===== config.mk =====
export PLATFORM = asap7
export DESIGN_NAME = table_read_engine_flat
export DESIGN_NICKNAME = d
export VERILOG_FILES = /design/src/rtl/table_read_engine_if.sv /design/src/rtl/table_read_engine.sv /design/src/flat_wrapper.sv
export SDC_FILE = /design/constraint.sdc
export NUM_CORES = 1
export LEC_CHECK = 0
export BUFFER_PORTS_ARGS = -buffer_cell BUFx4_ASAP7_75t_R
export CAP_MARGIN = 5
export CORE_ASPECT_RATIO = 0.9
export CORE_MARGIN = 1
export CORE_UTILIZATION = 25
export CORNER = WC
export CTS_CLUSTER_SIZE = 25
export DETAILED_ROUTE_END_ITERATION = 8
export MAX_ROUTING_LAYER = M5
export PLACE_DENSITY_LB_ADDON = 0.15
export SKIP_CTS_REPAIR_TIMING = 1
export SYNTH_ARGS = -nofsm -noshare
export SYNTH_HDL_FRONTEND = slang
export SYNTH_SLANG_ARGS = --single-unit

===== constraint.sdc =====
# times in ps, capacitances in fF
create_clock -name clk_i -period 1260 [get_ports clk_i]
set_input_delay 252 -clock clk_i [delete_from_list [all_inputs] [get_ports clk_i]]
set_output_delay 252 -clock clk_i [all_outputs]
set_load 0.5 [all_outputs]

===== src/rtl/table_read_engine_if.sv =====
`default_nettype none
// ============================================================================
// Module      : table_read_engine_if
// Description : AXI4 read-channel bundle (AR + R) between the table read
//               engine and the memory interconnect.
//               master modport : engine side (drives AR, accepts R)
//               slave  modport : memory side (accepts AR, drives R)
// Revision    : 1.0 - initial release
// ============================================================================
interface table_read_engine_if;
    logic [31:0] m_axi_araddr;
    logic [3:0]  m_axi_arlen;
    logic [2:0]  m_axi_arsize;
    logic [1:0]  m_axi_arburst;
    logic        m_axi_arvalid;
    logic        m_axi_arready;
    logic [31:0] m_axi_rdata;
    logic [1:0]  m_axi_rresp;
    logic        m_axi_rlast;
    logic        m_axi_rvalid;
    logic        m_axi_rready;

    modport master (
        output m_axi_araddr, m_axi_arlen, m_axi_arsize, m_axi_arburst,
               m_axi_arvalid, m_axi_rready,
        input  m_axi_arready, m_axi_rdata, m_axi_rresp, m_axi_rlast,
               m_axi_rvalid
    );

    modport slave (
        input  m_axi_araddr, m_axi_arlen, m_axi_arsize, m_axi_arburst,
               m_axi_arvalid, m_axi_rready,
        output m_axi_arready, m_axi_rdata, m_axi_rresp, m_axi_rlast,
               m_axi_rvalid
    );
endinterface
`default_nettype wire


===== src/rtl/table_read_engine.sv =====
`default_nettype none
// ============================================================================
// Module      : table_read_engine
// Description : Streams a table of 32-bit words from DDR over AXI4 read
//               bursts into a first-word-fall-through output FIFO.
//               Bursts never cross a 4 KB boundary and are only requested
//               when the FIFO can absorb the whole burst.
// Ports       : clk_i, reset_i (sync, active-high)
//               start_i/abort_i, addr_i/length_i : transfer control
//               busy_o, done_o, err_o            : transfer status
//               m_axi (master modport)           : AXI AR/R channels
//               dout_o/dout_valid_o/dout_ready_i : word stream to consumer
//               stats_o                          : accepted R-beat counter
// Options     : TABLE_READ_ENGINE_STATS_EN enables the stats_o counter;
//               without it stats_o is tied to zero.
// Revision    : 1.0 - initial release
// ============================================================================
module table_read_engine #(
    parameter int BURST_LEN  = 16,
    parameter int FIFO_DEPTH = 32
) (
    input  wire logic           clk_i,
    input  wire logic           reset_i,
    input  wire logic           start_i,
    input  wire logic           abort_i,
    input  wire logic [31:0]    addr_i,
    input  wire logic [23:0]    length_i,
    output logic                busy_o,
    output logic                done_o,
    output logic                err_o,
    table_read_engine_if.master m_axi,
    output logic [31:0]         dout_o,
    output logic                dout_valid_o,
    input  wire logic           dout_ready_i,
    output logic [31:0]         stats_o
);
    localparam int c_PTR_W = $clog2(FIFO_DEPTH);
    localparam int c_CNT_W = c_PTR_W + 1;

    typedef enum logic [1:0] {S_IDLE = 2'd0, S_ADDR = 2'd1, S_DATA = 2'd2} state_t;

    state_t             r_state;
    logic [31:0]        r_addr;
    logic [23:0]        r_remaining;
    logic               r_busy;
    logic               r_done;
    logic               r_err;
    logic               r_arvalid;
    logic [31:0]        r_araddr;
    logic [3:0]         r_arlen;
    logic               r_rready;
    logic [3:0]         r_beat_cnt;
    logic               r_abort_pend;

    logic [31:0]        r_mem [FIFO_DEPTH];
    logic [c_PTR_W-1:0] r_wptr;
    logic [c_PTR_W-1:0] r_rptr;
    logic [c_CNT_W-1:0] r_count;

    logic [10:0]        w_to_bound;
    logic [4:0]         w_beats;
    logic [c_CNT_W-1:0] w_free;
    logic               w_space_ok;
    logic [4:0]         w_burst_beats;
    logic [23:0]        w_remaining_next;
    logic               w_rhs;
    logic               w_last;
    logic               w_beat_err;
    logic               w_aborting;
    logic               w_push;
    logic               w_pop;
    logic               w_flush;

    // Words left before the next 4 KB page: 1..1024.
    assign w_to_bound = 11'd1024 - {1'b0, r_addr[11:2]};

    always_comb begin
        w_beats = 5'(BURST_LEN);
        if (r_remaining < 24'(w_beats)) w_beats = r_remaining[4:0];
        if (w_to_bound < 11'(w_beats))  w_beats = w_to_bound[4:0];
    end

    assign w_free           = c_CNT_W'(FIFO_DEPTH) - r_count;
    assign w_space_ok       = (32'(w_free) >= 32'(w_beats));
    assign w_burst_beats    = {1'b0, r_arlen} + 5'd1;
    assign w_remaining_next = r_remaining - {19'd0, w_burst_beats};

    assign w_rhs      = (r_state == S_DATA) && r_rready && m_axi.m_axi_rvalid;
    assign w_last     = (r_beat_cnt == r_arlen);
    assign w_beat_err = (m_axi.m_axi_rresp != 2'b00) || (m_axi.m_axi_rlast != w_last);
    // Once an abort is seen, beats of the in-flight burst are drained but dropped.
    assign w_aborting = r_abort_pend || abort_i;
    assign w_push     = w_rhs && !w_aborting;
    assign w_pop      = (r_count != '0) && dout_ready_i;
    assign w_flush    = ((r_state == S_ADDR) && !r_arvalid && abort_i) ||
                        (w_rhs && w_last && w_aborting);

    always_ff @(posedge clk_i) begin
        if (reset_i) begin
            r_state      <= S_IDLE;
            r_addr       <= '0;
            r_remaining  <= '0;
            r_busy       <= 1'b0;
            r_done       <= 1'b0;
            r_err        <= 1'b0;
            r_arvalid    <= 1'b0;
            r_araddr     <= '0;
            r_arlen      <= '0;
            r_rready     <= 1'b0;
            r_beat_cnt   <= '0;
            r_abort_pend <= 1'b0;
        end else begin
            r_done <= 1'b0;
            case (r_state)
                S_IDLE: begin
                    // abort_i wins over a coincident start_i.
                    if (start_i && !abort_i) begin
                        r_err        <= 1'b0;
                        r_addr       <= addr_i;
                        r_remaining  <= length_i;
                        r_abort_pend <= 1'b0;
                        if (length_i == 24'd0) begin
                            r_done <= 1'b1;
                        end else begin
                            r_busy  <= 1'b1;
                            r_state <= S_ADDR;
                        end
                    end
                end
                S_ADDR: begin
                    if (!r_arvalid) begin
                        if (abort_i) begin
                            r_busy  <= 1'b0;
                            r_state <= S_IDLE;
                        end else if (w_space_ok) begin
                            r_arvalid <= 1'b1;
                            r_araddr  <= r_addr;
                            r_arlen   <= 4'(w_beats - 5'd1);
                        end
                    end else begin
                        // An issued request must complete its handshake.
                        if (abort_i) r_abort_pend <= 1'b1;
                        if (m_axi.m_axi_arready) begin
                            r_arvalid  <= 1'b0;
                            r_rready   <= 1'b1;
                            r_beat_cnt <= '0;
                            r_state    <= S_DATA;
                        end
                    end
                end
                S_DATA: begin
                    if (abort_i) r_abort_pend <= 1'b1;
                    if (w_rhs) begin
                        if (w_beat_err) r_err <= 1'b1;
                        r_beat_cnt <= r_beat_cnt + 4'd1;
                        if (w_last) begin
                            r_rready    <= 1'b0;
                            r_addr      <= r_addr + {25'd0, w_burst_beats, 2'b00};
                            r_remaining <= w_remaining_next;
                            if (w_aborting) begin
                                r_abort_pend <= 1'b0;
                                r_busy       <= 1'b0;
                                r_state      <= S_IDLE;
                            end else if ((w_remaining_next != 24'd0) && !r_err && !w_beat_err) begin
                                r_state <= S_ADDR;
                            end else begin
                                r_busy  <= 1'b0;
                                r_done  <= 1'b1;
                                r_state <= S_IDLE;
                            end
                        end
                    end
                end
                default: r_state <= S_IDLE;
            endcase
        end
    end

    // Output FIFO, first-word-fall-through.
    always_ff @(posedge clk_i) begin
        if (w_push) r_mem[r_wptr] <= m_axi.m_axi_rdata;
    end

    always_ff @(posedge clk_i) begin
        if (reset_i || w_flush) begin
            r_wptr  <= '0;
            r_rptr  <= '0;
            r_count <= '0;
        end else begin
            if (w_push) r_wptr <= r_wptr + 1'b1;
            if (w_pop)  r_rptr <= r_rptr + 1'b1;
            case ({w_push, w_pop})
                2'b10:   r_count <= r_count + 1'b1;
                2'b01:   r_count <= r_count - 1'b1;
                default: r_count <= r_count;
            endcase
        end
    end

`ifdef TABLE_READ_ENGINE_STATS_EN
    logic [31:0] r_stats;
    always_ff @(posedge clk_i) begin
        if (reset_i)    r_stats <= '0;
        else if (w_rhs) r_stats <= r_stats + 32'd1;
    end
    assign stats_o = r_stats;
`else
    assign stats_o = 32'd0;
`endif

    assign busy_o              = r_busy;
    assign done_o              = r_done;
    assign err_o               = r_err;
    assign dout_o              = r_mem[r_rptr];
    assign dout_valid_o        = (r_count != '0);
    assign m_axi.m_axi_araddr  = r_araddr;
    assign m_axi.m_axi_arlen   = r_arlen;
    assign m_axi.m_axi_arsize  = 3'b010;
    assign m_axi.m_axi_arburst = 2'b01;
    assign m_axi.m_axi_arvalid = r_arvalid;
    assign m_axi.m_axi_rready  = r_rready;
endmodule
`default_nettype wire


===== src/flat_wrapper.sv =====
// flat-port wrapper written by rule: the top's interface ports become plain ports
module table_read_engine_flat 
#(
    parameter int BURST_LEN  = 16,
    parameter int FIFO_DEPTH = 32
)
  (clk_i, reset_i, start_i, abort_i, addr_i, length_i, busy_o, done_o, err_o, dout_o, dout_valid_o, dout_ready_i, stats_o, m_axi_m_axi_araddr, m_axi_m_axi_arlen, m_axi_m_axi_arsize, m_axi_m_axi_arburst, m_axi_m_axi_arvalid, m_axi_m_axi_rready, m_axi_m_axi_arready, m_axi_m_axi_rdata, m_axi_m_axi_rresp, m_axi_m_axi_rlast, m_axi_m_axi_rvalid);
  table_read_engine_if m_axi_i ();
  input  wire logic clk_i;
  input  wire logic reset_i;
  input  wire logic start_i;
  input  wire logic abort_i;
  input  wire logic [31:0] addr_i;
  input  wire logic [23:0] length_i;
  output logic busy_o;
  output logic done_o;
  output logic err_o;
  output logic [31:0] dout_o;
  output logic dout_valid_o;
  input  wire logic dout_ready_i;
  output logic [31:0] stats_o;
  output wire logic [$bits(m_axi_i.m_axi_araddr)-1:0] m_axi_m_axi_araddr;
  output wire logic [$bits(m_axi_i.m_axi_arlen)-1:0] m_axi_m_axi_arlen;
  output wire logic [$bits(m_axi_i.m_axi_arsize)-1:0] m_axi_m_axi_arsize;
  output wire logic [$bits(m_axi_i.m_axi_arburst)-1:0] m_axi_m_axi_arburst;
  output wire logic [$bits(m_axi_i.m_axi_arvalid)-1:0] m_axi_m_axi_arvalid;
  output wire logic [$bits(m_axi_i.m_axi_rready)-1:0] m_axi_m_axi_rready;
  input wire logic [$bits(m_axi_i.m_axi_arready)-1:0] m_axi_m_axi_arready;
  input wire logic [$bits(m_axi_i.m_axi_rdata)-1:0] m_axi_m_axi_rdata;
  input wire logic [$bits(m_axi_i.m_axi_rresp)-1:0] m_axi_m_axi_rresp;
  input wire logic [$bits(m_axi_i.m_axi_rlast)-1:0] m_axi_m_axi_rlast;
  input wire logic [$bits(m_axi_i.m_axi_rvalid)-1:0] m_axi_m_axi_rvalid;
  assign m_axi_m_axi_araddr = m_axi_i.m_axi_araddr;
  assign m_axi_m_axi_arlen = m_axi_i.m_axi_arlen;
  assign m_axi_m_axi_arsize = m_axi_i.m_axi_arsize;
  assign m_axi_m_axi_arburst = m_axi_i.m_axi_arburst;
  assign m_axi_m_axi_arvalid = m_axi_i.m_axi_arvalid;
  assign m_axi_m_axi_rready = m_axi_i.m_axi_rready;
  assign m_axi_i.m_axi_arready = m_axi_m_axi_arready;
  assign m_axi_i.m_axi_rdata = m_axi_m_axi_rdata;
  assign m_axi_i.m_axi_rresp = m_axi_m_axi_rresp;
  assign m_axi_i.m_axi_rlast = m_axi_m_axi_rlast;
  assign m_axi_i.m_axi_rvalid = m_axi_m_axi_rvalid;
  table_read_engine #(.BURST_LEN(BURST_LEN), .FIFO_DEPTH(FIFO_DEPTH)) u_core (.clk_i(clk_i), .reset_i(reset_i), .start_i(start_i), .abort_i(abort_i), .addr_i(addr_i), .length_i(length_i), .busy_o(busy_o), .done_o(done_o), .err_o(err_o), .m_axi(m_axi_i), .dout_o(dout_o), .dout_valid_o(dout_valid_o), .dout_ready_i(dout_ready_i), .stats_o(stats_o));
endmodule

# Yosys cells after proc, flatten, opt, wreduce, memory -nomap -nowiden

Memory sizes are Yosys's and may differ from the RTL's. A register that Yosys moved wholly into a read port is not among the register bits.
Cells that the tools add are included.

Bitwise gates (word level): 2
$add $sub $neg: 11
Reduce and logical (&&, ||, !) cells: 37
Mux-type cells: 64
Equal/unequal tests: 18
$lt $le $gt $ge: 3

Operators with widths:

| cell                     | count |
|---|---|
| $mux W32                 | 3 |
| $mux W24                 | 3 |
| $pmux W32 S2             | 1 |
| $pmux W24 S2             | 1 |
| $mux W1                  | 33 |
| $add A32 B7 Y32          | 1 |
| $logic_not A24 Y1        | 1 |
| $lt A24 B5 Y1 const B    | 1 |
| $reduce_bool A24 Y1      | 1 |
| $sub A24 B5 Y24          | 1 |
| $mux W5                  | 4 |
| $mux W2                  | 8 |
| $reduce_and A4 Y1        | 4 |
| $mux W4                  | 3 |
| $pmux W6 S2              | 1 |
| $logic_and A1 B1 Y1      | 11 |
| $lt A11 B5 Y1            | 1 |
| $sub A11 B10 Y11 const A | 1 |
| $add A5 B1 Y5 const B    | 2 |
| $ne A2 B1 Y1 const B     | 5 |
| $ne A2 B2 Y1 const B     | 4 |
| $pmux W4 S2              | 1 |
| $reduce_and A8 Y1        | 1 |
| $reduce_bool A2 Y1       | 4 |
| other kinds (25)         | 39 |

Input port bits: 98
Memories: 1
Register bits after elaboration: 120
Output and inout port bits: 111
Memory bits (writable): 1024

Memory list:

| memory       | depth | width | rd ports | clocked after Yosys merged registers in | write ports | RTL line                | RTL |
|---|---|---|---|---|---|---|---|
| u_core.r_mem | 32    | 32    | 1        | 1                                       | 1           | table_read_engine.sv:55 | `logic [31:0] r_mem [FIFO_DEPTH];` |

# Longest topological paths before layout

Gate-level depths: netlist of the first run.

Word-level depth: 10
Gate-level depth with buffers: 20

# Least setup slack after synthesis of the first run

No wires, ideal clock.

Path kind: register to register
Start point: register u_core.r_arlen[0] (netlist: u_core.m_axi.m_axi_arlen[0])
End point: register u_core.r_addr[31]
Setup time: 8.5 ps
Path buffers: 2
Stages on the path, launching flop included: 20
Slack: 182.0 ps
Required time: 1251.5 ps
Arrival time: 1069.6 ps
Clock period less this slack: 1078.0 ps
Cell sequence: DFFHQNx1 -> BUFx2 -> XNOR2x2 -> FAx1 -> INVx1 -> FAx1 -> INVx1 -> FAx1 -> FAx1 -> OR2x2 -> OR5x1 -> OR4x1 -> OR5x1 -> OR3x1 -> OR2x2 -> OR4x1 -> OR2x2 -> AO21x1 -> AO32x1 -> BUFx2

Longest elaborated chain between the ends: 5
Elaborated cells between the ends (all ways): 8
Classes of those cells: add/sub: 2; eq/ne: 2; mux: 3; reduce/logical: 1

Ends and longest elaborated chain:

| what                   | RTL line                 | RTL |
|---|---|---|
| start, declared        | table_read_engine.sv:50  | `logic [3:0] r_arlen;` |
| start signal, assigned | table_read_engine.sv:138 | `r_arlen <= 4'(w_beats - 5'd1);` |
| $add A4 B1 Y5          | table_read_engine.sv:85  | `assign w_burst_beats = {1'b0, r_arlen} + 5'd1;` |
| $add A32 B7 Y32        | table_read_engine.sv:158 | `r_addr <= r_addr + {25'd0, w_burst_beats, 2'b00};` |
| $mux W32               | table_read_engine.sv:156 | `if (w_last) begin` |
| $mux W32               | table_read_engine.sv:153 | `if (w_rhs) begin` |
| $pmux W32 S2           | table_read_engine.sv:114 | `case (r_state)` |
| end signal, assigned   | table_read_engine.sv:119 | `r_addr <= addr_i;` |
| end signal, assigned   | table_read_engine.sv:158 |  |
| end, declared          | table_read_engine.sv:43  | `logic [31:0] r_addr;` |

Several ways; a longest one is shown, not always the timed one. The select of a mux whose other input is x is not followed.
A chain may end at the register's enable or synchronous reset.

==> flow_summary.ini, run 1 <==
[run_status]
outcome = completed

[floorplan]
die_w_um = 62.0
start_util = 0.251
die_h_um = 56.0
die_area_um2 = 3470
core-area_um2 = 3220
fp-row-count = 199
io_pins = 209

[final_layout]
diodes = 0
drive_gt1_frac = 0.181
multiInputGateArea_um2 = 399
nFillCells = 14200
utilization = 0.265
area.growth.synth_to_final_pct = 5.31
nNetsFinal = 6512
regArea_um2 = 335
stdcell_area_um2 = 853

[critical_path]
slowest_delay_ps = 183
worstPathRequired_ps = 1008
crit_family = buffers and inverters
path_cells = INVx4, BUFx6f, OA211x2, OR3x1, AND3x1, AO21x1, OA21x2, BUFx4
reg2reg_depth = 17
cpMaxStageDelayCell = DFFHQNx3
end_kind = output pin
r2r_slack_ps = 149
arrival_ps = 939
worst-path-buf-inv = 3
crit_fanout = 78
critical_path_class = flop to output pin
cp-start-kind = flop
rr_startpoint = u_core.m_axi.m_axi_arlen[0]
r2r_end = u_core.r_addr[31]

[synth]
yosys-top-cells-count = AO21x1, DFFHQNx1, NOR2x1, BUFx2, INVx1
synth_ff_type = DFFHQNx1
synth_cell_types = 37
yosysWarningCount = 1
synth_top_cell_by_area = DFFHQNx1
postSynthAreaPerCell_um2 = 0.122
syn-instance-count = 6663
yosysSeqAreaShare = 0.414
yosysMostFrequentCell = AO21x1
ys_async_sr_fraction = 0
synth_area_leaders = DFFHQNx1, AO21x1, NOR2x1
synth_area_um2 = 810
yosysTopAreaCellShare = 0.414
synth_seq_cells = 1149

[sta]
rsz0062_at_grt = false
min_period_over_period = 0.945
worst_pin_slew_ps = 275
fmax_mhz = 840
finalHoldViolCount = 0
setup_tns_ps = 0
slew_violations = 0
maxSlewHeadroom = 0.140
finClkSkew_ps = 12.9
fin_crit_ps = 1191
setup_violations = 0

[flow_run]
drv_cap = 0

[drt]
wl_per_cell_um = 3.25
drtIter0Drc = 1310
drc = 0
dr.pass1.iters = 4
drt_wl_total_um = 23000
antenna_left = 0
num_vias = 55100
vias_per_cell = 7.80

[grt]
first_global_vias = 48400
m3_usage = 0.154
grt_first_pass_wirelength_um = 32200
grt_usage = 0.0999
grt_max_degree = 84
grtUsagem4 = 0.0155
grt_remaining_overflow = 0
grt.busiest_layer = M2
grt_use_m2 = 0.193

[clocking]
cts_sinks = 1149
cts_tree = done
clockBufferDepth = 3
cts_buffers = 72
clock_latency_ps = 140
cts.htree.levels = 3
cts_root_buffer = BUFx16f
clk_pin_slew_ps = 21

[hold_path]
hold-path-cell-count = 1
holdCritStartpoint = u_core.r_addr[0]
hp-class = flop to flop
hold_end = u_core.m_axi.m_axi_araddr[0]

[place]
gp_congestion = 0.587
placed_cell_area_um2 = 811
numPortBuffers = 171
hpwl_um = 13300

[power]
total_leakage_power_nw = 11000
ir_worst_vdd_mv = 1.15
power.density_nw_per_um2 = 2810
==> worst register-to-register path: stages (launching register included) <==
cell      delay, ps
DFFHQNx1        112
XNOR2x2          82
FAx1             42
INVx1            32
FAx1             39
INVx1            31
FAx1             51
FAx1             66
OR2x2            64
OR5x1            99
OR4x1            87
OR5x1            96
OR3x1            62
OR2x2            52
OR4x1            74
OR2x2            43
AO21x1           30
AO32x1           45
==> final cells by class <==
type                            instances  area share
Timing Repair Buffer                  295      0.0355
Tap cell                              599      0.0205
Clock buffer                          112      0.0453
Multi-Input combinational cell       4225       0.468
Sequential cell                      1149       0.393
Clock inverter                         18     0.00364
Inverter                              626      0.0323
Tie cell                               37     0.00190
==> cell families (layout without fill, tap and decap cells) <==
group	Yosys count	count (layout)	synth area share
compound gates	1946	1946	0.240
xor+xnor	26	26	0.00515
fa+ha+maj	10	10	0.00234
buf+inv	1287	1051	0.0934
flops	1149	1149	0.414
other cells	2	37	0.000108
simple gates	2243	2243	0.245
==> cell usage in the layout (no fill, tap or decap), types with 5 or more instances in the layout <==
master	n
AO21x1	1204
DFFHQNx1	1144
NOR2x1	1093
INVx1	621
NAND2x1	539
OA211x2	509
OR3x1	281
BUFx4	171
AND3x1	159
OA21x2	100
BUFx24	78
AND2x2	59
BUFx2	59
AND4x1	55
AOI211x1	42
TIELOx1	35
BUFx6f	32
BUFx5	26
OR2x2	22
AOI21x1	22
OR4x1	20
BUFx3	20
AO22x1	18
XNOR2x2	16
OAI21x1	13
INVx3	10
XOR2x2	10
BUFx4f	10
BUFx10	10
AO32x1	8
FAx1	8
OA22x2	7
AND5x1	7
AO221x1	6
OR5x1	5
OAI22x1	5
AO31x2	5
==> where the power goes <==
group          leakage (nW)  switching, mW  internal [mW]
Combinational          6310          0.275          0.329
Sequential             3760         0.0234          0.880
Clock                   893          0.331          0.546
==> per-layer routing <==
layer  routed length (µm)  vias to the layer above
M7                      0                        -
M4                   1160                      234
M5                    406                        0
M2                  10600                    31600
M6                      0                        0
M1                      -                    21400
M3                  10800                     1839
==> registers in the layout, indices dropped and copies added (netlist names), named ones only <==
| name | count |
|---|---|
| u_core.busy_o | 1 |
| u_core.done_o | 1 |
| u_core.err_o | 1 |
| u_core.m_axi.m_axi_araddr | 32 |
| u_core.m_axi.m_axi_arlen | 4 |
| u_core.m_axi.m_axi_arvalid | 1 |
| u_core.m_axi.m_axi_rready | 1 |
| u_core.r_abort_pend | 1 |
| u_core.r_addr | 32 |
| u_core.r_beat_cnt | 4 |
| u_core.r_count | 6 |
| u_core.r_mem | 1024 |
| u_core.r_remaining | 24 |
| u_core.r_rptr | 5 |
| u_core.r_state | 2 |
| u_core.r_wptr | 5 |
==> per-stage QoR <==
step | setup WS (ps) | hold WS [ps] | std cells | power [mW]
final | 69.2 | 90.8 | 7061 | 2.40
after global routing | 8.45 | 94.5 | 7061 | 2.47
after CTS | 49.2 | 90.0 | 7061 | 2.42
after detailed placement | 148 | 90.5 | 6931 | 1.55
after global placement | 157 | 90.3 | 6931 | 1.55
after floorplan | 182 | 86.4 | 6698 | 1.44
==> how the worst max path moves through the flow <==
stage | from | endpoint | slack [ps] | depth (start not counted)
detailed placement | u_core.m_axi.m_axi_arlen[0] | u_core.r_addr[31] | 148 | 17
global route | flop | dout_o[20] | 8 | 8
CTS | flop | dout_o[20] | 49 | 8
finish | flop | dout_o[19] | 69 | 8
floorplan | u_core.m_axi.m_axi_arlen[0] | u_core.r_addr[31] | 182 | 19
global placement | u_core.m_axi.m_axi_arlen[0] | u_core.r_addr[31] | 157 | 18
Note: power is estimated with default switching activity, not from simulation.
==> run 2: changes to the inputs <==
CORE_UTILIZATION = 45   (was 25)
CTS_CLUSTER_DIAMETER = 40   (was unset)
==> flow_summary.ini, run 2 (synthesis gave the netlist of run 1 again) <==
[run_status]
outcome = completed

[power]
p_comb_frac = 0.282
seqPwrFrac = 0.428
intPower_mw = 1.54
total_leakage_power_nw = 10500
ir_worst_vdd_mv = 1.32
swShare = 0.267
clkPwrFrac = 0.290
power.density_nw_per_um2 = 2560
p_switching_mw = 0.565

[critical_path]
slowest_delay_ps = 179
arrival_ps = 938
end_kind = output pin
crit_family = buffers and inverters
worst-path-buf-inv = 3
crit_fanout = 95
cp-start-kind = flop
worstPathRequired_ps = 1008
cpMaxStageDelayCell = DFFHQNx3
path_cells = BUFx5, BUFx2, OA211x2, OR3x1, AND3x1, OR3x1, OA21x2, BUFx4
critical_path_class = flop to output pin
crit_top_cell = OR3x1

[sta]
finClkSkew_ps = 16.6
worst_pin_slew_ps = 313
fin_crit_ps = 1190
setup_slack_ps = 69.6
setup_tns_ps = 0
min_period_over_period = 0.945
finalHoldViolCount = 0
maxSlewHeadroom = 0.0205
rsz0062_at_grt = false
fmax_mhz = 840
slew_violations = 0
setup_violations = 0

[place]
hpwl_um = 11100
place_ws_ps = 133
numPortBuffers = 171
gp_congestion = 0.615
placed_cell_area_um2 = 802
dpl.cell_count = 6697

[drt]
dr.pass1.iters = 4
wl_per_cell_um = 2.85
num_vias = 54600
drtIter0Drc = 1481
antenna_left = 0
vias_per_cell = 8.06
drt_wl_total_um = 19300
drc = 0

[flow_run]
drv_cap = 0

[clocking]
clockBufferDepth = 3
cts_buffers = 51
cts_root_buffer = BUFx16f
clk_pin_slew_ps = 26
clock_latency_ps = 135
cts_tree = done
cts_sinks = 1149
cts.htree.levels = 2

[floorplan]
core-area_um2 = 1780
die_area_um2 = 1970
die_h_um = 42.2
fp-row-count = 148
io_pins = 209
die_w_um = 46.7
start_util = 0.454

[grt]
grt_usage = 0.147
grt_first_pass_wirelength_um = 28100
grt_remaining_overflow = 0
grt_max_degree = 96
first_global_vias = 47400

[final_layout]
top_register = u_core.r_mem
area.growth.synth_to_final_pct = 2.14
diodes = 0
utilization = 0.463
layout_commonest_cell = AO21x1
instances_no_fill = 6770
drive_gt1_frac = 0.173
stdcell_area_um2 = 827
most-common-layout-cells = AO21x1, DFFHQNx1, NOR2x1, INVx1, NAND2x1
largest_reg_flops = 1024
nNetsFinal = 6485

[hold_path]
hp-class = flop to flop
==> run 2: changes by cell type in the layout (fill, tap and decap cells not counted), sizes merged <==
cell     before  now
CKINVDC       5    1
INV         639  626
BUF         407  361
==> run 2: power groups by stage <==
stage,Sequential [mW],Combinational [mW],Clock (mW)
after global placement,0.935,0.596,0
after detailed placement,0.935,0.596,0
after CTS,0.906,0.598,0.621
after global routing,0.906,0.624,0.645
after floorplan,0.923,0.513,0
final,0.906,0.597,0.614
==> run 2: stage by stage <==
stage | hold WS (ps) | total power [mW]
after floorplan | 86.4 | 1.44
after global placement | 88.9 | 1.53
after detailed placement | 88.7 | 1.53
after CTS | 89.3 | 2.13
after global routing | 92.6 | 2.18
final | 89.7 | 2.12
==> run 2: layout make-up <==
type / count / area (µm²)
tie: 37 / 1.62
tap: 371 / 10.8
multi-input combinational: 4225 / 399
fill: 9042 / 958
sequential: 1149 / 335
timing repair buffer: 289 / 28.5
clock buffer: 72 / 24.0
inverter: 626 / 27.5
clock inverter: 1 / 0.437
==> run 2: metal layers <==
metal,track usage,up-vias,wire length [µm]
M7,-,-,0
M6,-,0,0
M5,0.0158,0,353
M4,0.0217,230,1450
M3,0.228,2355,9100
M2,0.287,30700,8370
M1,-,21300,-
==> run 2: worst paths after layout <==
| check | from | endpoint | slack, ps | cells after the start |
|---|---|---|---|---|
| max | flop | dout_o[3] | 70 | 8 |
| min | u_core.r_addr[1] | u_core.m_axi.m_axi_araddr[1] | 90 | 1 |
| max reg2reg | u_core.m_axi.m_axi_arlen[0] | u_core.r_addr[31] | 125 | 17 |
| min reg2reg | u_core.r_addr[1] | u_core.m_axi.m_axi_araddr[1] | 90 | 1 |
==> run 3: changes to the inputs <==
CORE_MARGIN = 0.5   (was 1)
==> flow_summary.ini, run 3 (synthesis gave the netlist of run 1 again) <==
[run_status]
outcome = completed

[clocking]
cts_root_buffer = BUFx16f
cts_tree = done
clockBufferDepth = 3
cts_buffers = 51
cts.htree.levels = 2
clk_pin_slew_ps = 26
cts_sinks = 1149
clock_latency_ps = 134

[critical_path]
r2r_slack_ps = 167
rr_startpoint = u_core.m_axi.m_axi_arlen[0]
worstPathRequired_ps = 1008
crit_cells = 8
cpMaxStageDelayCell = DFFHQNx3
path_cells = INVx4, BUFx3, OA211x2, OR3x1, AND3x1, OR3x1, OA21x2, BUFx4
cp-start-kind = flop
reg2reg_depth = 18
slowest_delay_ps = 181
worst-path-buf-inv = 3
crit_top_cell = OR3x1
crit_family = buffers and inverters
critical_path_class = flop to output pin
arrival_ps = 920
r2r_end = u_core.r_addr[31]
crit_fanout = 62
end_kind = output pin

[final_layout]
nNetsFinal = 6482
layout_commonest_cell = AO21x1
top_register = u_core.r_mem
drive_gt1_frac = 0.171
largest_reg_flops = 1024
area.growth.synth_to_final_pct = 1.96
diodes = 0
most-common-layout-cells = AO21x1, DFFHQNx1, NOR2x1, INVx1, NAND2x1
stdcell_area_um2 = 826

[place]
place_ws_ps = 176
numPortBuffers = 171
placed_cell_area_um2 = 802
hpwl_um = 11100
gp_congestion = 0.607

[drt]
vias_per_cell = 8.04
drc = 0
wl_per_cell_um = 2.82
antenna_left = 0
drt_wl_total_um = 19000
drtIter0Drc = 1399
dr.pass1.iters = 4
num_vias = 54400

[hold_path]
hold_end = u_core.m_axi.m_axi_araddr[1]
hold-path-cell-count = 1
holdCritStartpoint = u_core.r_addr[1]
hp-class = flop to flop

[power]
total_leakage_power_nw = 10500
seqPwrFrac = 0.432
ir_worst_vdd_mv = 1.42
p_comb_frac = 0.282
clkPwrFrac = 0.285
power.density_nw_per_um2 = 2540
intPower_mw = 1.52
p_switching_mw = 0.564
swShare = 0.269

[sta]
slew_violations = 0
maxSlewHeadroom = 0.0703
min_period_over_period = 0.930
setup_tns_ps = 0
finalHoldViolCount = 0
setup_violations = 0
finClkSkew_ps = 16.8
worst_pin_slew_ps = 298
fmax_mhz = 853
setup_slack_ps = 87.6
fin_crit_ps = 1172
rsz0062_at_grt = false

[floorplan]
die_area_um2 = 1890
fp-row-count = 148
die_w_um = 45.7
io_pins = 209
start_util = 0.454
die_h_um = 41.2
core-area_um2 = 1780

[grt]
first_global_vias = 47400
grt_max_degree = 88
grt_first_pass_wirelength_um = 27800
grt_remaining_overflow = 0
grt_usage = 0.153

[flow_run]
drv_cap = 0
run 3: power groups by stage:
stage / sequential [mW] / clock [mW] / combinational [mW]
finish: 0.907 / 0.599 / 0.593
floorplan: 0.923 / 0 / 0.513
detailed placement: 0.936 / 0 / 0.592
CTS: 0.907 / 0.606 / 0.594
global route: 0.908 / 0.630 / 0.621
global placement: 0.936 / 0 / 0.593
run 3: layer usage:
metal	vias up	wire length (µm)	global-route usage
M2	30500	8290	0.296
M5	0	292	0.0144
M3	2379	9000	0.238
M4	229	1440	0.0219
M7	-	0	-
M1	21300	-	-
M6	0	0	-
run 3: layout make-up:
type                            instances  area [µm²]
Fill cell                            8896         959
Multi-Input combinational cell       4225         399
Sequential cell                      1149         335
Timing Repair Buffer                  286        28.0
Inverter                              626        27.5
Clock buffer                           60        22.4
Tap cell                              371        10.8
Tie cell                               37        1.62
Clock inverter                          3        1.08
run 3: through the flow:
step / hold slack [ps] / cells / power [mW] / util
after floorplan: 86.4 / 6698 / 1.44 / -
after global placement: 90.3 / 6694 / 1.53 / 0.449
after detailed placement: 90.1 / 6694 / 1.53 / 0.449
after CTS: 89.9 / 6757 / 2.11 / 0.463
after global routing: 94.4 / 6757 / 2.16 / 0.463
final: 90.6 / 6757 / 2.10 / 0.463
run 3: worst max path at each step:
stage	from	endpoint
floorplan	u_core.m_axi.m_axi_arlen[0]	u_core.r_addr[31]
global placement	u_core.m_axi.m_axi_arlen[1]	u_core.r_addr[31]
detailed placement	u_core.m_axi.m_axi_arlen[0]	u_core.r_addr[31]
CTS	flop	dout_o[16]
global route	flop	dout_o[16]
finish	flop	dout_o[16]
